File: src/rtl/seg7_pkg.sv
// Shared constants and types for the multiplexed 7-segment scan driver.
// Segment vectors are active-low and ordered {g,f,e,d,c,b,a}.
package seg7_pkg;

   localparam int unsigned N_DIGITS = 4;
   localparam int unsigned DIG_W    = 2;
   localparam int unsigned BCD_W    = 4;
   localparam int unsigned SEG_W    = 7;

   localparam logic [SEG_W-1:0] SEG_0    = 7'b1000000;
   localparam logic [SEG_W-1:0] SEG_1    = 7'b1111001;
   localparam logic [SEG_W-1:0] SEG_2    = 7'b0100100;
   localparam logic [SEG_W-1:0] SEG_3    = 7'b0110000;
   localparam logic [SEG_W-1:0] SEG_4    = 7'b0011001;
   localparam logic [SEG_W-1:0] SEG_5    = 7'b0010010;
   localparam logic [SEG_W-1:0] SEG_6    = 7'b0000010;
   localparam logic [SEG_W-1:0] SEG_7    = 7'b1111000;
   localparam logic [SEG_W-1:0] SEG_8    = 7'b0000000;
   localparam logic [SEG_W-1:0] SEG_9    = 7'b0010000;
   localparam logic [SEG_W-1:0] SEG_OFF  = 7'h7F;
   localparam logic [SEG_W-1:0] SEG_DASH = 7'b0111111;

   typedef enum logic {
      BLANK = 1'b0,
      DRIVE = 1'b1
   } scan_state_e;

endpackage

File: src/rtl/seg7_encode.sv
// Combinational BCD-to-segment encoder; non-BCD codes render as a dash.
// Ports:
//   i_bcd    - 4-bit digit code
//   i_blank  - force all segments off (leading-zero suppression)
//   o_seg_c  - active-low segments {g,f,e,d,c,b,a}, combinational
module seg7_encode
   import seg7_pkg::*;
(
   input  logic [BCD_W-1:0] i_bcd,
   input  logic             i_blank,
   output logic [SEG_W-1:0] o_seg_c
);

   always_comb begin
      o_seg_c = SEG_DASH;
      case (i_bcd)
         4'd0:    o_seg_c = SEG_0;
         4'd1:    o_seg_c = SEG_1;
         4'd2:    o_seg_c = SEG_2;
         4'd3:    o_seg_c = SEG_3;
         4'd4:    o_seg_c = SEG_4;
         4'd5:    o_seg_c = SEG_5;
         4'd6:    o_seg_c = SEG_6;
         4'd7:    o_seg_c = SEG_7;
         4'd8:    o_seg_c = SEG_8;
         4'd9:    o_seg_c = SEG_9;
         default: o_seg_c = SEG_DASH;
      endcase
      if (i_blank) o_seg_c = SEG_OFF;
   end

endmodule

File: src/rtl/seg7_scan_driver.sv
// Four-digit multiplexed 7-segment scan driver with shadow/display double
// buffering, per-slot anode dead time and leading-zero blanking.
// Ports:
//   clk, rst_n  - clock, asynchronous active-low reset
//   digit_we    - write strobe: digit_in -> shadow[digit_sel]
//   digit_sel   - digit index written (0 = least significant)
//   digit_in    - BCD value
//   dp_in       - decimal points, captured at frame commit
//   blank_lz    - leading-zero blanking enable, captured at frame commit
//   seg_n       - active-low segments {g,f,e,d,c,b,a}, registered
//   dp_n        - active-low decimal point, registered
//   an_n        - active-low one-hot anode, registered
//   frame_done  - one-cycle pulse in the cycle after the commit edge
module seg7_scan_driver
   import seg7_pkg::*;
#(
   parameter int unsigned DIV  = 1000,
   parameter int unsigned DEAD = 16
)(
   input  logic                clk,
   input  logic                rst_n,
   input  logic                digit_we,
   input  logic [DIG_W-1:0]    digit_sel,
   input  logic [BCD_W-1:0]    digit_in,
   input  logic [N_DIGITS-1:0] dp_in,
   input  logic                blank_lz,
   output logic [SEG_W-1:0]    seg_n,
   output logic                dp_n,
   output logic [N_DIGITS-1:0] an_n,
   output logic                frame_done
);

   localparam int unsigned CNT_W = (DIV > 1) ? $clog2(DIV) : 1;
   localparam logic [CNT_W-1:0] CNT_LAST  = CNT_W'(DIV - 1);
   localparam logic [CNT_W-1:0] DEAD_LAST = CNT_W'(DEAD - 1);
   localparam logic [DIG_W-1:0] DIG_LAST  = DIG_W'(N_DIGITS - 1);

   logic [N_DIGITS-1:0][BCD_W-1:0] r_shadow;
   logic [N_DIGITS-1:0][BCD_W-1:0] r_buf;
   logic [N_DIGITS-1:0]            r_dp_buf;
   logic                           r_lz_buf;

   scan_state_e      r_state, w_state_nxt;
   logic [CNT_W-1:0] r_cnt, w_cnt_nxt;
   logic [DIG_W-1:0] r_digit, w_digit_nxt;
   logic             w_commit;

   logic [SEG_W-1:0]    r_seg_n;
   logic                r_dp_n;
   logic [N_DIGITS-1:0] r_an_n;
   logic                r_frame_done;

   logic             w_upper_zero;
   logic             w_lz_blank;
   logic [SEG_W-1:0] w_seg_c;

   // Scan state, slot counter and digit index
   always_ff @(posedge clk or negedge rst_n) begin
      if (!rst_n) begin
         r_state <= BLANK;
         r_cnt   <= '0;
         r_digit <= '0;
      end else begin
         r_state <= w_state_nxt;
         r_cnt   <= w_cnt_nxt;
         r_digit <= w_digit_nxt;
      end
   end

   // Next-state: BLANK for DEAD cycles, DRIVE until the slot wraps
   always_comb begin
      w_state_nxt = r_state;
      w_cnt_nxt   = r_cnt + CNT_W'(1);
      w_digit_nxt = r_digit;
      w_commit    = 1'b0;
      if (r_cnt == CNT_LAST) begin
         w_cnt_nxt   = '0;
         w_digit_nxt = r_digit + DIG_W'(1);
         w_commit    = (r_digit == DIG_LAST);
      end
      case (r_state)
         BLANK:   if (r_cnt == DEAD_LAST) w_state_nxt = DRIVE;
         DRIVE:   if (r_cnt == CNT_LAST)  w_state_nxt = BLANK;
         default: w_state_nxt = BLANK;
      endcase
   end

   // Shadow writes and frame-end commit; a same-edge write lands in the
   // shadow only because the buffer samples the pre-edge shadow value.
   always_ff @(posedge clk or negedge rst_n) begin
      if (!rst_n) begin
         r_shadow <= '0;
         r_buf    <= '0;
         r_dp_buf <= '0;
         r_lz_buf <= 1'b0;
      end else begin
         if (digit_we) r_shadow[digit_sel] <= digit_in;
         if (w_commit) begin
            r_buf    <= r_shadow;
            r_dp_buf <= dp_in;
            r_lz_buf <= blank_lz;
         end
      end
   end

   // Current digit and every more-significant digit are zero
   always_comb begin
      w_upper_zero = 1'b1;
      for (int i = 0; i < int'(N_DIGITS); i++) begin
         if (i >= int'(r_digit) && r_buf[i] != '0) w_upper_zero = 1'b0;
      end
   end

   assign w_lz_blank = r_lz_buf && (r_digit != '0) && w_upper_zero;

   seg7_encode u_encode (
      .i_bcd   (r_buf[r_digit]),
      .i_blank (w_lz_blank),
      .o_seg_c (w_seg_c)
   );

   // Output registers lag the scan state by one cycle
   always_ff @(posedge clk or negedge rst_n) begin
      if (!rst_n) begin
         r_seg_n      <= SEG_OFF;
         r_dp_n       <= 1'b1;
         r_an_n       <= '1;
         r_frame_done <= 1'b0;
      end else begin
         r_frame_done <= w_commit;
         if (r_state == DRIVE) begin
            r_seg_n <= w_seg_c;
            r_dp_n  <= ~r_dp_buf[r_digit];
            r_an_n  <= ~(N_DIGITS'(1) << r_digit);
         end else begin
            r_seg_n <= SEG_OFF;
            r_dp_n  <= 1'b1;
            r_an_n  <= '1;
         end
      end
   end

   assign seg_n      = r_seg_n;
   assign dp_n       = r_dp_n;
   assign an_n       = r_an_n;
   assign frame_done = r_frame_done;

endmodule

File: config.mk
export PLATFORM = asap7
export DESIGN_NAME = seg7_scan_driver
export DESIGN_NICKNAME = d
export VERILOG_FILES = /design/src/rtl/seg7_pkg.sv /design/src/rtl/seg7_encode.sv /design/src/rtl/seg7_scan_driver.sv
export SDC_FILE = /design/constraint.sdc
export NUM_CORES = 1
export LEC_CHECK = 0
export BUFFER_PORTS_ARGS = -buffer_cell BUFx4_ASAP7_75t_R
export CAP_MARGIN = 10
export CORE_ASPECT_RATIO = 1.75
export CORE_MARGIN = 0.5
export CORE_UTILIZATION = 55
export CORNER = WC
export DETAILED_ROUTE_END_ITERATION = 7
export PLACE_DENSITY = 0.76
export SLEW_MARGIN = 25
export SYNTH_ARGS = -nofsm -noshare
export SYNTH_HDL_FRONTEND = slang
export SYNTH_HIERARCHICAL = 1
export SYNTH_MINIMUM_KEEP_SIZE = 0
export SYNTH_SLANG_ARGS = --single-unit
File: constraint.sdc
# times in ps, capacitances in fF
create_clock -name clk -period 555 [get_ports clk]
set_clock_uncertainty 15 [all_clocks]
set_input_delay 55.5 -clock clk [delete_from_list [all_inputs] [get_ports clk]]
set_output_delay 55.5 -clock clk [all_outputs]
set_load 0.5 [all_outputs]
### Word level (Yosys, flattened, before mapping)

Memory sizes are Yosys's and may differ from the RTL's.
Index checks and enable logic that the tools add are counted.

| storage, ports and cells | value |
|---|---|
| latch bits | 0 |
| output and inout bits | 13 |
| RAM bits | 0 |
| word-level logic and storage cells | 64 |
| ROM bits | 112 |
| register bits after elaboration | 63 |
| memories | 1 |
| bits of input ports | 14 |

Memory list:

| memory | depth | bits a word | rd ports | clocked after Yosys merged registers in | write ports | RTL line | RTL |
|---|---|---|---|---|---|---|---|
| (no name shown) | 16 | 7 | 1 | 0 | 0 | seg7_encode.sv:16 | `case (i_bcd)` |

| cells by class | value |
|---|---|
| $mul | 0 |
| $add $sub $neg | 2 |
| equality and inequality tests | 3 |
| reductions and logical operators | 11 |
| muxes and demuxes | 20 |
| bitwise gates (word level) | 3 |
| shifts and indexed selects | 1 |
| order comparisons | 6 |
| divide/modulo/power cells | 0 |

Operator list:

| operator | count |
|---|---|
| $bwmux W16 | 1 |
| $reduce_bool A4 Y1 | 4 |
| $mux W7 | 2 |
| $mux W4 | 3 |
| $add A10 B1 Y10 const B | 1 |
| $eq A10 B10 Y1 const B | 1 |
| $eq A10 B4 Y1 const B | 1 |
| $mux W10 | 1 |
| $mux W1 | 9 |
| $bmux W4 S2 | 1 |
| $demux W4 S2 | 1 |
| $logic_and A1 B1 Y1 | 6 |
| $lt A2 B3 Y1 const B | 2 |
| $ge A1 B2 Y1 const A | 2 |
| $not A4 Y4 | 1 |
| $shl A1 B2 Y4 const A | 1 |
| $add A2 B1 Y2 const B | 1 |
| $bmux W1 S2 | 1 |
| $eq A2 B2 Y1 const B | 1 |
| $ge A2 B1 Y1 const B | 1 |
| $ge A2 B2 Y1 const A | 1 |
| $not A1 Y1 | 2 |
| $pmux W1 S2 | 1 |
| $reduce_bool A2 Y1 | 1 |

### Logic depth before layout (Yosys ltp)

Gate-level depths: netlist of run 1.

| logic depth | value |
|---|---|
| word-level depth | 9 |
| gate-level depth with buffers | 10 |
| mapped depth without buffers | 7 |

### Modules after synthesis

Netlist of run 1, hierarchy kept.

By module, submodules not included:

| module | area an instance (um^2) | cells an instance | seq. area each (um^2) | times used |
|---|---|---|---|---|
| seg7_scan_driver | 44.746 | 303 | 23.882 | 1 |
| seg7_encode | 2.887 | 30 | 0.000 | 1 |

### Least setup slack after synthesis of run 1

No wires, ideal clock.

| path | value |
|---|---|
| path type | reg2reg |
| start point | register r_digit[0] |
| end point | register r_seg_n[3], in the netlist seg_n[3] |
| library setup time | 33.6 ps |
| arrival | 450.7 ps |
| path slack | 55.7 ps |
| data required time | 506.4 ps |
| stages on the path, launching flop included | 11 |
| path buffers | 3 |
| clock period less this slack | 499.3 ps |
| path through | DFFASRHQNx1 -> BUFx2 -> BUFx2 -> NAND2x1 -> OA211x2 -> AO21x1 -> BUFx6f -> OR2x6 -> OAI21x1 -> AO221x2 -> OR2x2 |

| between the ends | value |
|---|---|
| longest elaborated chain between the ends | 9 |
| elaborated cells on any way between the ends | 18 |
| classes of those cells | order compare (3); mux (8); reduce/logical (6); memory (1) |

Ends and longest elaborated chain:

| element | RTL line | RTL |
|---|---|---|
| from (decl) | seg7_scan_driver.sv:45 | `logic [DIG_W-1:0] r_digit, w_digit_nxt;` |
| from (signal assigned) | seg7_scan_driver.sv:66 | `r_digit <= w_digit_nxt;` |
| $ge A1 B2 Y1 | seg7_scan_driver.sv:110 | `if (i >= int'(r_digit) && r_buf[i] != '0) w_upper_zero = 1'b0;` |
| $logic_and A1 B1 Y1 | seg7_scan_driver.sv:110 |  |
| $mux W1 (4 in a row) | seg7_scan_driver.sv:110 |  |
| $logic_and A1 B1 Y1 | seg7_scan_driver.sv:114 | `assign w_lz_blank = r_lz_buf && (r_digit != '0) && w_upper_zero;` |
| $mux W7 (*) | seg7_encode.sv:29 | `if (i_blank) o_seg_c = SEG_OFF;` |
| net w_seg_c[3] | seg7_scan_driver.sv:55 | `logic [SEG_W-1:0] w_seg_c;` |
| $mux W7 (*) | seg7_scan_driver.sv:131 | `if (r_state == DRIVE) begin` |
| to (signal assigned) | seg7_scan_driver.sv:132 | `r_seg_n <= w_seg_c;` |
| to (decl) | seg7_scan_driver.sv:48 | `logic [SEG_W-1:0] r_seg_n;` |

The timed path passes the listed nets; every way through them passes the cells marked *. The select of a mux whose other input is x is not followed.
A chain may end at the register's enable or synchronous reset.

### Final worst setup path of run 1

Ends and elaborated chain as after synthesis.

==> qor.csv, run 1 <==
stage,metric,value,unit
outcome,status,completed,
sta,Fin Hold WS,18.0,ps
detailed_routing,wire length on M4,36,um
run,max cap viols,0,
final_layout,NumNets Final,435,
cts,CTS Buf Count,9,
final_layout,ANT cells,0,
setup_path,CP Data Arrival Time,539,ps
detailed_routing,Detail Route M3 WL,485,um
detailed_routing,final wirelength,783,um
synthesis,Simple-Gate Fraction of Synth Area,0.203,
cts,Worst-path clk slew,33,ps
sta,Final setup viols,0,
grt,number of global-route vias before repair,2977,
setup_path,CP startpoint kind,register,
cts,CTS resizes,0,
cts,Num Clock Sinks,63,
synthesis,Cell variety after synth,29,
cts,CTS tree,built,
setup_path,Crit. End Element,register,
synthesis,Mapped Cells,333,
place,dpl cells,489,
power,Design Power,175,uW
grt,pin count of the biggest net entering global routing,64,
floorplanning,DIE AREA,107,sq um
synthesis,XOR/XNOR Fraction of Synth Area,0.0168,
sta,fin crit share,0.892,
sta,min cycle time layout,495,ps
min_path,Worst Hold Class,in2reg,
sta,Final Max Slew Viols,0,
detailed_routing,M2 Wirelength,238,um
synthesis,Adder-Cell Fraction of Synth Area,0,
floorplanning,Initial Util,0.563,
detailed_routing,ANT nets after route,0,
detailed_routing,drt via density,6.11,
synthesis,cell taking the most area after synthesis,DFFASRHQNx1,
floorplanning,core area,84.6,sq um
floorplanning,Cell Rows,45,
setup_path,crit path max fanout,21,
power,VDD IR-drop max,0.00142,V
power,total leakage power,625,nW
final_layout,layout cell share with drive strength beyond 1,0.291,
setup_path,kind of critical path,reg2reg,
final_layout,fin util,0.669,
final_layout,Area Overhead vs Synth,18.9,%
cts,CTS root buffer,BUFx4,
final_layout,"commonest cells after routing, fill and taps aside","DFFASRHQNx1 (63), TIEHIx1 (63), INVx1 (59)",
synthesis,Synth top area share,0.501,
place,post-DP HPWL,581,um
cts,htree depth,3,
detailed_routing,WL/cell,1.52,um
sta,"Hold Vio Cnt, Final",0,
detailed_routing,DR DRC count,0,
detailed_routing,drt initial violations,74,
floorplanning,die height,13.3,um
detailed_routing,Pre-antenna DRT Iters,4,
sta,slew at the pin closest to its max-slew limit,204,ps
grt,total track usage,0.0964,
sta,Fmax,2020,MHz
place,GP Congestion,0.569,
setup_path,Worst EP required,599,ps
synthesis,synth top area cells,"DFFASRHQNx1 (50%), OA21x2 (6.9%), INVx1 (5.4%), OR5x1 (5.4%), AO21x1 (5.0%)",
detailed_routing,Vias,3155,
sta,RSZ-0062 raised after global routing,no,
cts,worst skew pair latency,89,ps
final_layout,"non-filler cells, final",516,
synthesis,mapped cell area,47.6,sq um
floorplanning,die width,8.03,um
synthesis,number of register bits inferred by synthesis,63,
synthesis,largest family of logic cells by synthesized area,simple AND/OR/NAND/NOR gates,
sta,Setup TNS,0,ps
place,Port Buffers,26,
synthesis,Syn. warnings,33,
cts,Post-CTS Setup Repair Bufs,0,
synthesis,syn_area_per_cell,0.143,sq um
grt,first-pass GRT wire length,1300,um
grt,Overflow after GRT,0,
sta,Rel. slew slack,0.364,
cts,clk buf depth,2,
synthesis,post-synthesis sequential area ratio,0.501,
power,P per Cell Area,3090,mW/mm^2
synthesis,area fraction in compound gates after synthesis,0.174,
floorplanning,# IOs,27,
-- flip-flops by register name, indices dropped and copies added, names as in the netlist --
name	cells
r_buf	16
seg_n	7
an_n	4
r_lz_buf	1
r_shadow	16
dp_n	1
r_cnt	10
frame_done	1
r_digit	2
r_dp_buf	4
r_state	1
-- critical path, cell delays in order, from the launching register on --
cell and delay (ps):
DFFASRHQNx1 90, BUFx3 64, NAND2x1 21, OA211x2 56, AO21x1 67, OR2x6 58
OAI21x1 18, AO221x2 46, OR2x2 28
-- cell type report --
class,count,area (sq um)
Multi-Input combinational cell,183,18.7
Tap cell,90,2.62
Sequential cell,63,23.9
Clock buffer,12,1.47
Timing Repair Buffer,41,4.23
Inverter,60,2.64
Fill cell,492,28.0
Tie cell,63,2.76
Clock inverter,4,0.321
-- metrics by stage --
step                setup slack (ps)  cell area [sq um]
floorplan                       55.7               50.3
global placement                74.8               53.6
detailed placement              65.9               53.6
CTS                             61.9               55.8
global route                    49.8               56.7
finish                          60.1               56.7
-- metal layers --
| layer | vias to the layer above | share of wire | global-route usage |
|---|---|---|---|
| M1 | 1246 | - | - |
| M2 | 1771 | 0.30 | 0.163 |
| M3 | 115 | 0.62 | 0.239 |
| M4 | 23 | 0.046 | 0.0176 |
| M5 | 0 | 0.029 | 0.0438 |
| M6 | 0 | 0 | 0 |
| M7 | - | 0 | 0 |
-- synth_stat cells (all sizes together) --
| master | instances |
|---|---|
| AND4 | 7 |
| AO221 | 2 |
| NOR3 | 2 |
| AND5 | 3 |
| BUF | 26 |
| OR5 | 22 |
| AO32 | 1 |
| AND3 | 4 |
| AO21 | 28 |
| AND2 | 3 |
| XOR2 | 2 |
| OA21 | 32 |
| XNOR2 | 3 |
| OR2 | 12 |
| TIEHI | 1 |
| NOR2 | 12 |
| DFFASRHQN | 63 |
| OA211 | 10 |
| OR4 | 7 |
| NAND2 | 13 |
| OAI21 | 7 |
| OR3 | 12 |
| AOI21 | 1 |
| INV | 60 |
-- final timing paths --
check                            start           end  slack (ps)  depth (start not counted)
min in group asynchronous        rst_n      r_cnt[7]          28                          4
max in group asynchronous        rst_n  r_shadow[12]         355                          6
min reg2reg                r_shadow[6]   r_shadow[6]          86                          2
max reg2reg                 r_digit[0]      seg_n[3]          60                          8
max                         r_digit[0]      seg_n[3]          60                          8
min                           digit_we   r_shadow[6]          18                          3
-- kinds of logic after synthesis --
| group | after synthesis |
|---|---|
| and+or+nand+nor | 97 |
| buffers and inverters | 86 |
| AOI/OAI and AO/OA | 81 |
| DFF | 63 |
| xor gates and xnor gates | 5 |
| other | 1 |
-- what timing repair did --
item                                   CTS  global route
hold buffers                             5             2
setup endpoints to repair                0             0
endpoints found under the hold margin    9            16
-- report_power, final --
group / internal, mW / leakage [nW] / total (mW) / switching, mW
clock network: 0.0406 / 30.6 / 0.0785 / 0.0378
logic: 0.00830 / 459 / 0.0192 / 0.0104
registers: 0.0758 / 136 / 0.0776 / 0.00173
total: 0.125 / 625 / 0.175 / 0.0499
Note: power is estimated with default switching activity, not from simulation.
==> run 2, diff against run 1 <==
Settings changed: PLACE_DENSITY 0.76 to 0.78.
==> qor.csv, run 2 (synthesis gave the netlist of run 1 again) <==
stage,metric,value,unit
outcome,status,completed,
sta,"Hold Vio Cnt, Final",0,
place,pre-CTS WS,61.4,ps
cts,clk buf depth,2,
floorplanning,Initial Util,0.563,
sta,Final WS setup,49.5,ps
run,max cap viols,0,
final_layout,fin util,0.672,
setup_path,Reg2Reg Depth,8,
cts,CTS resizes,0,
cts,htree depth,3,
min_path,Worst Hold Class,in2reg,
setup_path,kind of critical path,reg2reg,
final_layout,biggest regs,"r_buf x16, r_shadow x16, r_cnt x10",
final_layout,ANT cells,0,
cts,Num Clock Sinks,63,
setup_path,Crit-path slowest cell,DFFASRHQNx1,
detailed_routing,DR DRC count,0,
setup_path,CP Data Arrival Time,550,ps
sta,Fmax,1980,MHz
cts,CTS Buf Count,9,
setup_path,R2R Setup Slk,50,ps
cts,# hold bufs at CTS,5,
place,GP Congestion,0.561,
setup_path,number of buffers and inverters on the critical path,1,
grt,Overflow after GRT,0,
final_layout,layout cell share with drive strength beyond 1,0.291,
setup_path,CP cell instances,"BUFx3, NAND2x1, OA211x2, AO21x1, OR2x6, OAI21x1, AO221x2, OR2x2",
sta,Setup TNS,0,ps
setup_path,"CP delay by family, top",compound AO/OA/AOI/OAI gates,
detailed_routing,WL/cell,1.53,um
min_path,min-delay src,digit_we,
final_layout,"commonest cells after routing, fill and taps aside","DFFASRHQNx1 (63), TIEHIx1 (63), INVx1 (59)",
grt,total track usage,0.0949,
cts,CTS tree,built,
setup_path,CP peak stage delay,93,ps
floorplanning,die width,8.03,um
floorplanning,Cell Rows,45,
setup_path,CP startpoint kind,register,
detailed_routing,Pre-antenna DRT Iters,4,
detailed_routing,final wirelength,788,um
cts,CTS root buffer,BUFx4,
setup_path,crit path max fanout,21,
grt,pin count of the biggest net entering global routing,64,
final_layout,fill count,472,
min_path,hold depth,3,
sta,fin crit share,0.911,
place,Port Buffers,26,
grt,first-pass GRT wire length,1290,um
sta,slew at the pin closest to its max-slew limit,201,ps
detailed_routing,drt initial violations,65,
floorplanning,core area,84.6,sq um
detailed_routing,Vias,3195,
cts,Post-CTS Setup Repair Bufs,0,
sta,Final Max Slew Viols,0,
floorplanning,# IOs,27,
sta,Final setup viols,0,
sta,min cycle time layout,505,ps
setup_path,Worst EP required,599,ps
place,post-DP HPWL,573,um
sta,Rel. slew slack,0.372,
sta,Fin Hold WS,19.2,ps
min_path,Hold EP,r_shadow[5],
setup_path,Setup crit start,r_digit[0],
grt,number of global-route vias before repair,3010,
sta,RSZ-0062 raised after global routing,no,
setup_path,launching point of the worst reg2reg path,r_digit[0],
cts,worst skew pair latency,89,ps
floorplanning,die height,13.3,um
cts,Worst-path clk slew,31,ps
setup_path,FF-to-FF End,seg_n[3],
detailed_routing,ANT nets after route,0,
power,P per Cell Area,3170,mW/mm^2
floorplanning,DIE AREA,107,sq um
power,VDD IR-drop max,0.000722,V
setup_path,Crit. End Element,register,
detailed_routing,drt via density,6.19,
power,Design Power,180,uW
power,total leakage power,630,nW
final_layout,NumNets Final,435,
final_layout,Area Overhead vs Synth,19.3,%
==> run 2: cell types whose count changed in the layout (fill, tap and decap cells not counted) <==
cell     before  now
BUFx8         2    1
BUFx10        1    3
BUFx3         2    1
BUFx12f       0    1
BUFx12        1    0
INVx4         2    0
INVx3         2    1
BUFx4f        1    2
BUFx2        10   12
==> run 2: final cells by class <==
class | instances | area [sq um] | area share
well taps | 90 | 2.62 | 0.0462
repair buffers | 41 | 4.29 | 0.0754
clock buffers | 15 | 1.85 | 0.0326
flip-flops and latches | 63 | 23.9 | 0.420
inverters | 60 | 2.64 | 0.0464
clock inverters | 1 | 0.0729 | 0.00128
tie cells | 63 | 2.76 | 0.0485
multi-input cells | 183 | 18.7 | 0.330
==> run 2: tightest hold or removal path, delay by kind of cell <==
kind,cells,cell delay (ps)
AOI/OAI and AO/OA,1,26
buffers and inverters,1,40
and+or+nand+nor,1,26
==> run 2: routing by layer <==
metal,share of wire,wire [um],up-vias,GRT usage
M1,-,-,1246,-
M2,0.31,246,1798,0.161
M3,0.61,477,122,0.231
M4,0.047,37,29,0.0252
M5,0.033,26,0,0.0395
M6,0,0,0,0
M7,0,0,-,0
==> run 2: how the worst max path moves through the flow <==
stage                           to  slack (ps)  depth (start not counted)
after detailed placement  seg_n[3]          61                          8
after global routing      seg_n[3]          41                          8
after floorplan           seg_n[3]          56                         10
after CTS                 seg_n[3]          57                          8
after global placement    seg_n[3]          75                          8
final                     seg_n[3]          50                          8
==> run 2: metrics by stage <==
step / instance area (sq um) / std cells
floorplan: 50.3 / 395
global placement: 53.6 / 489
detailed placement: 53.6 / 489
CTS: 55.9 / 510
global route: 56.8 / 516
finish: 56.8 / 516
==> run 2: power breakdown <==
part | internal [mW] | leakage (nW) | switching [mW]
Clock | 0.0483 | 33.8 | 0.0351
Combinational | 0.00832 | 461 | 0.0104
Sequential | 0.0758 | 136 | 0.00173
Total | 0.132 | 630 | 0.0473
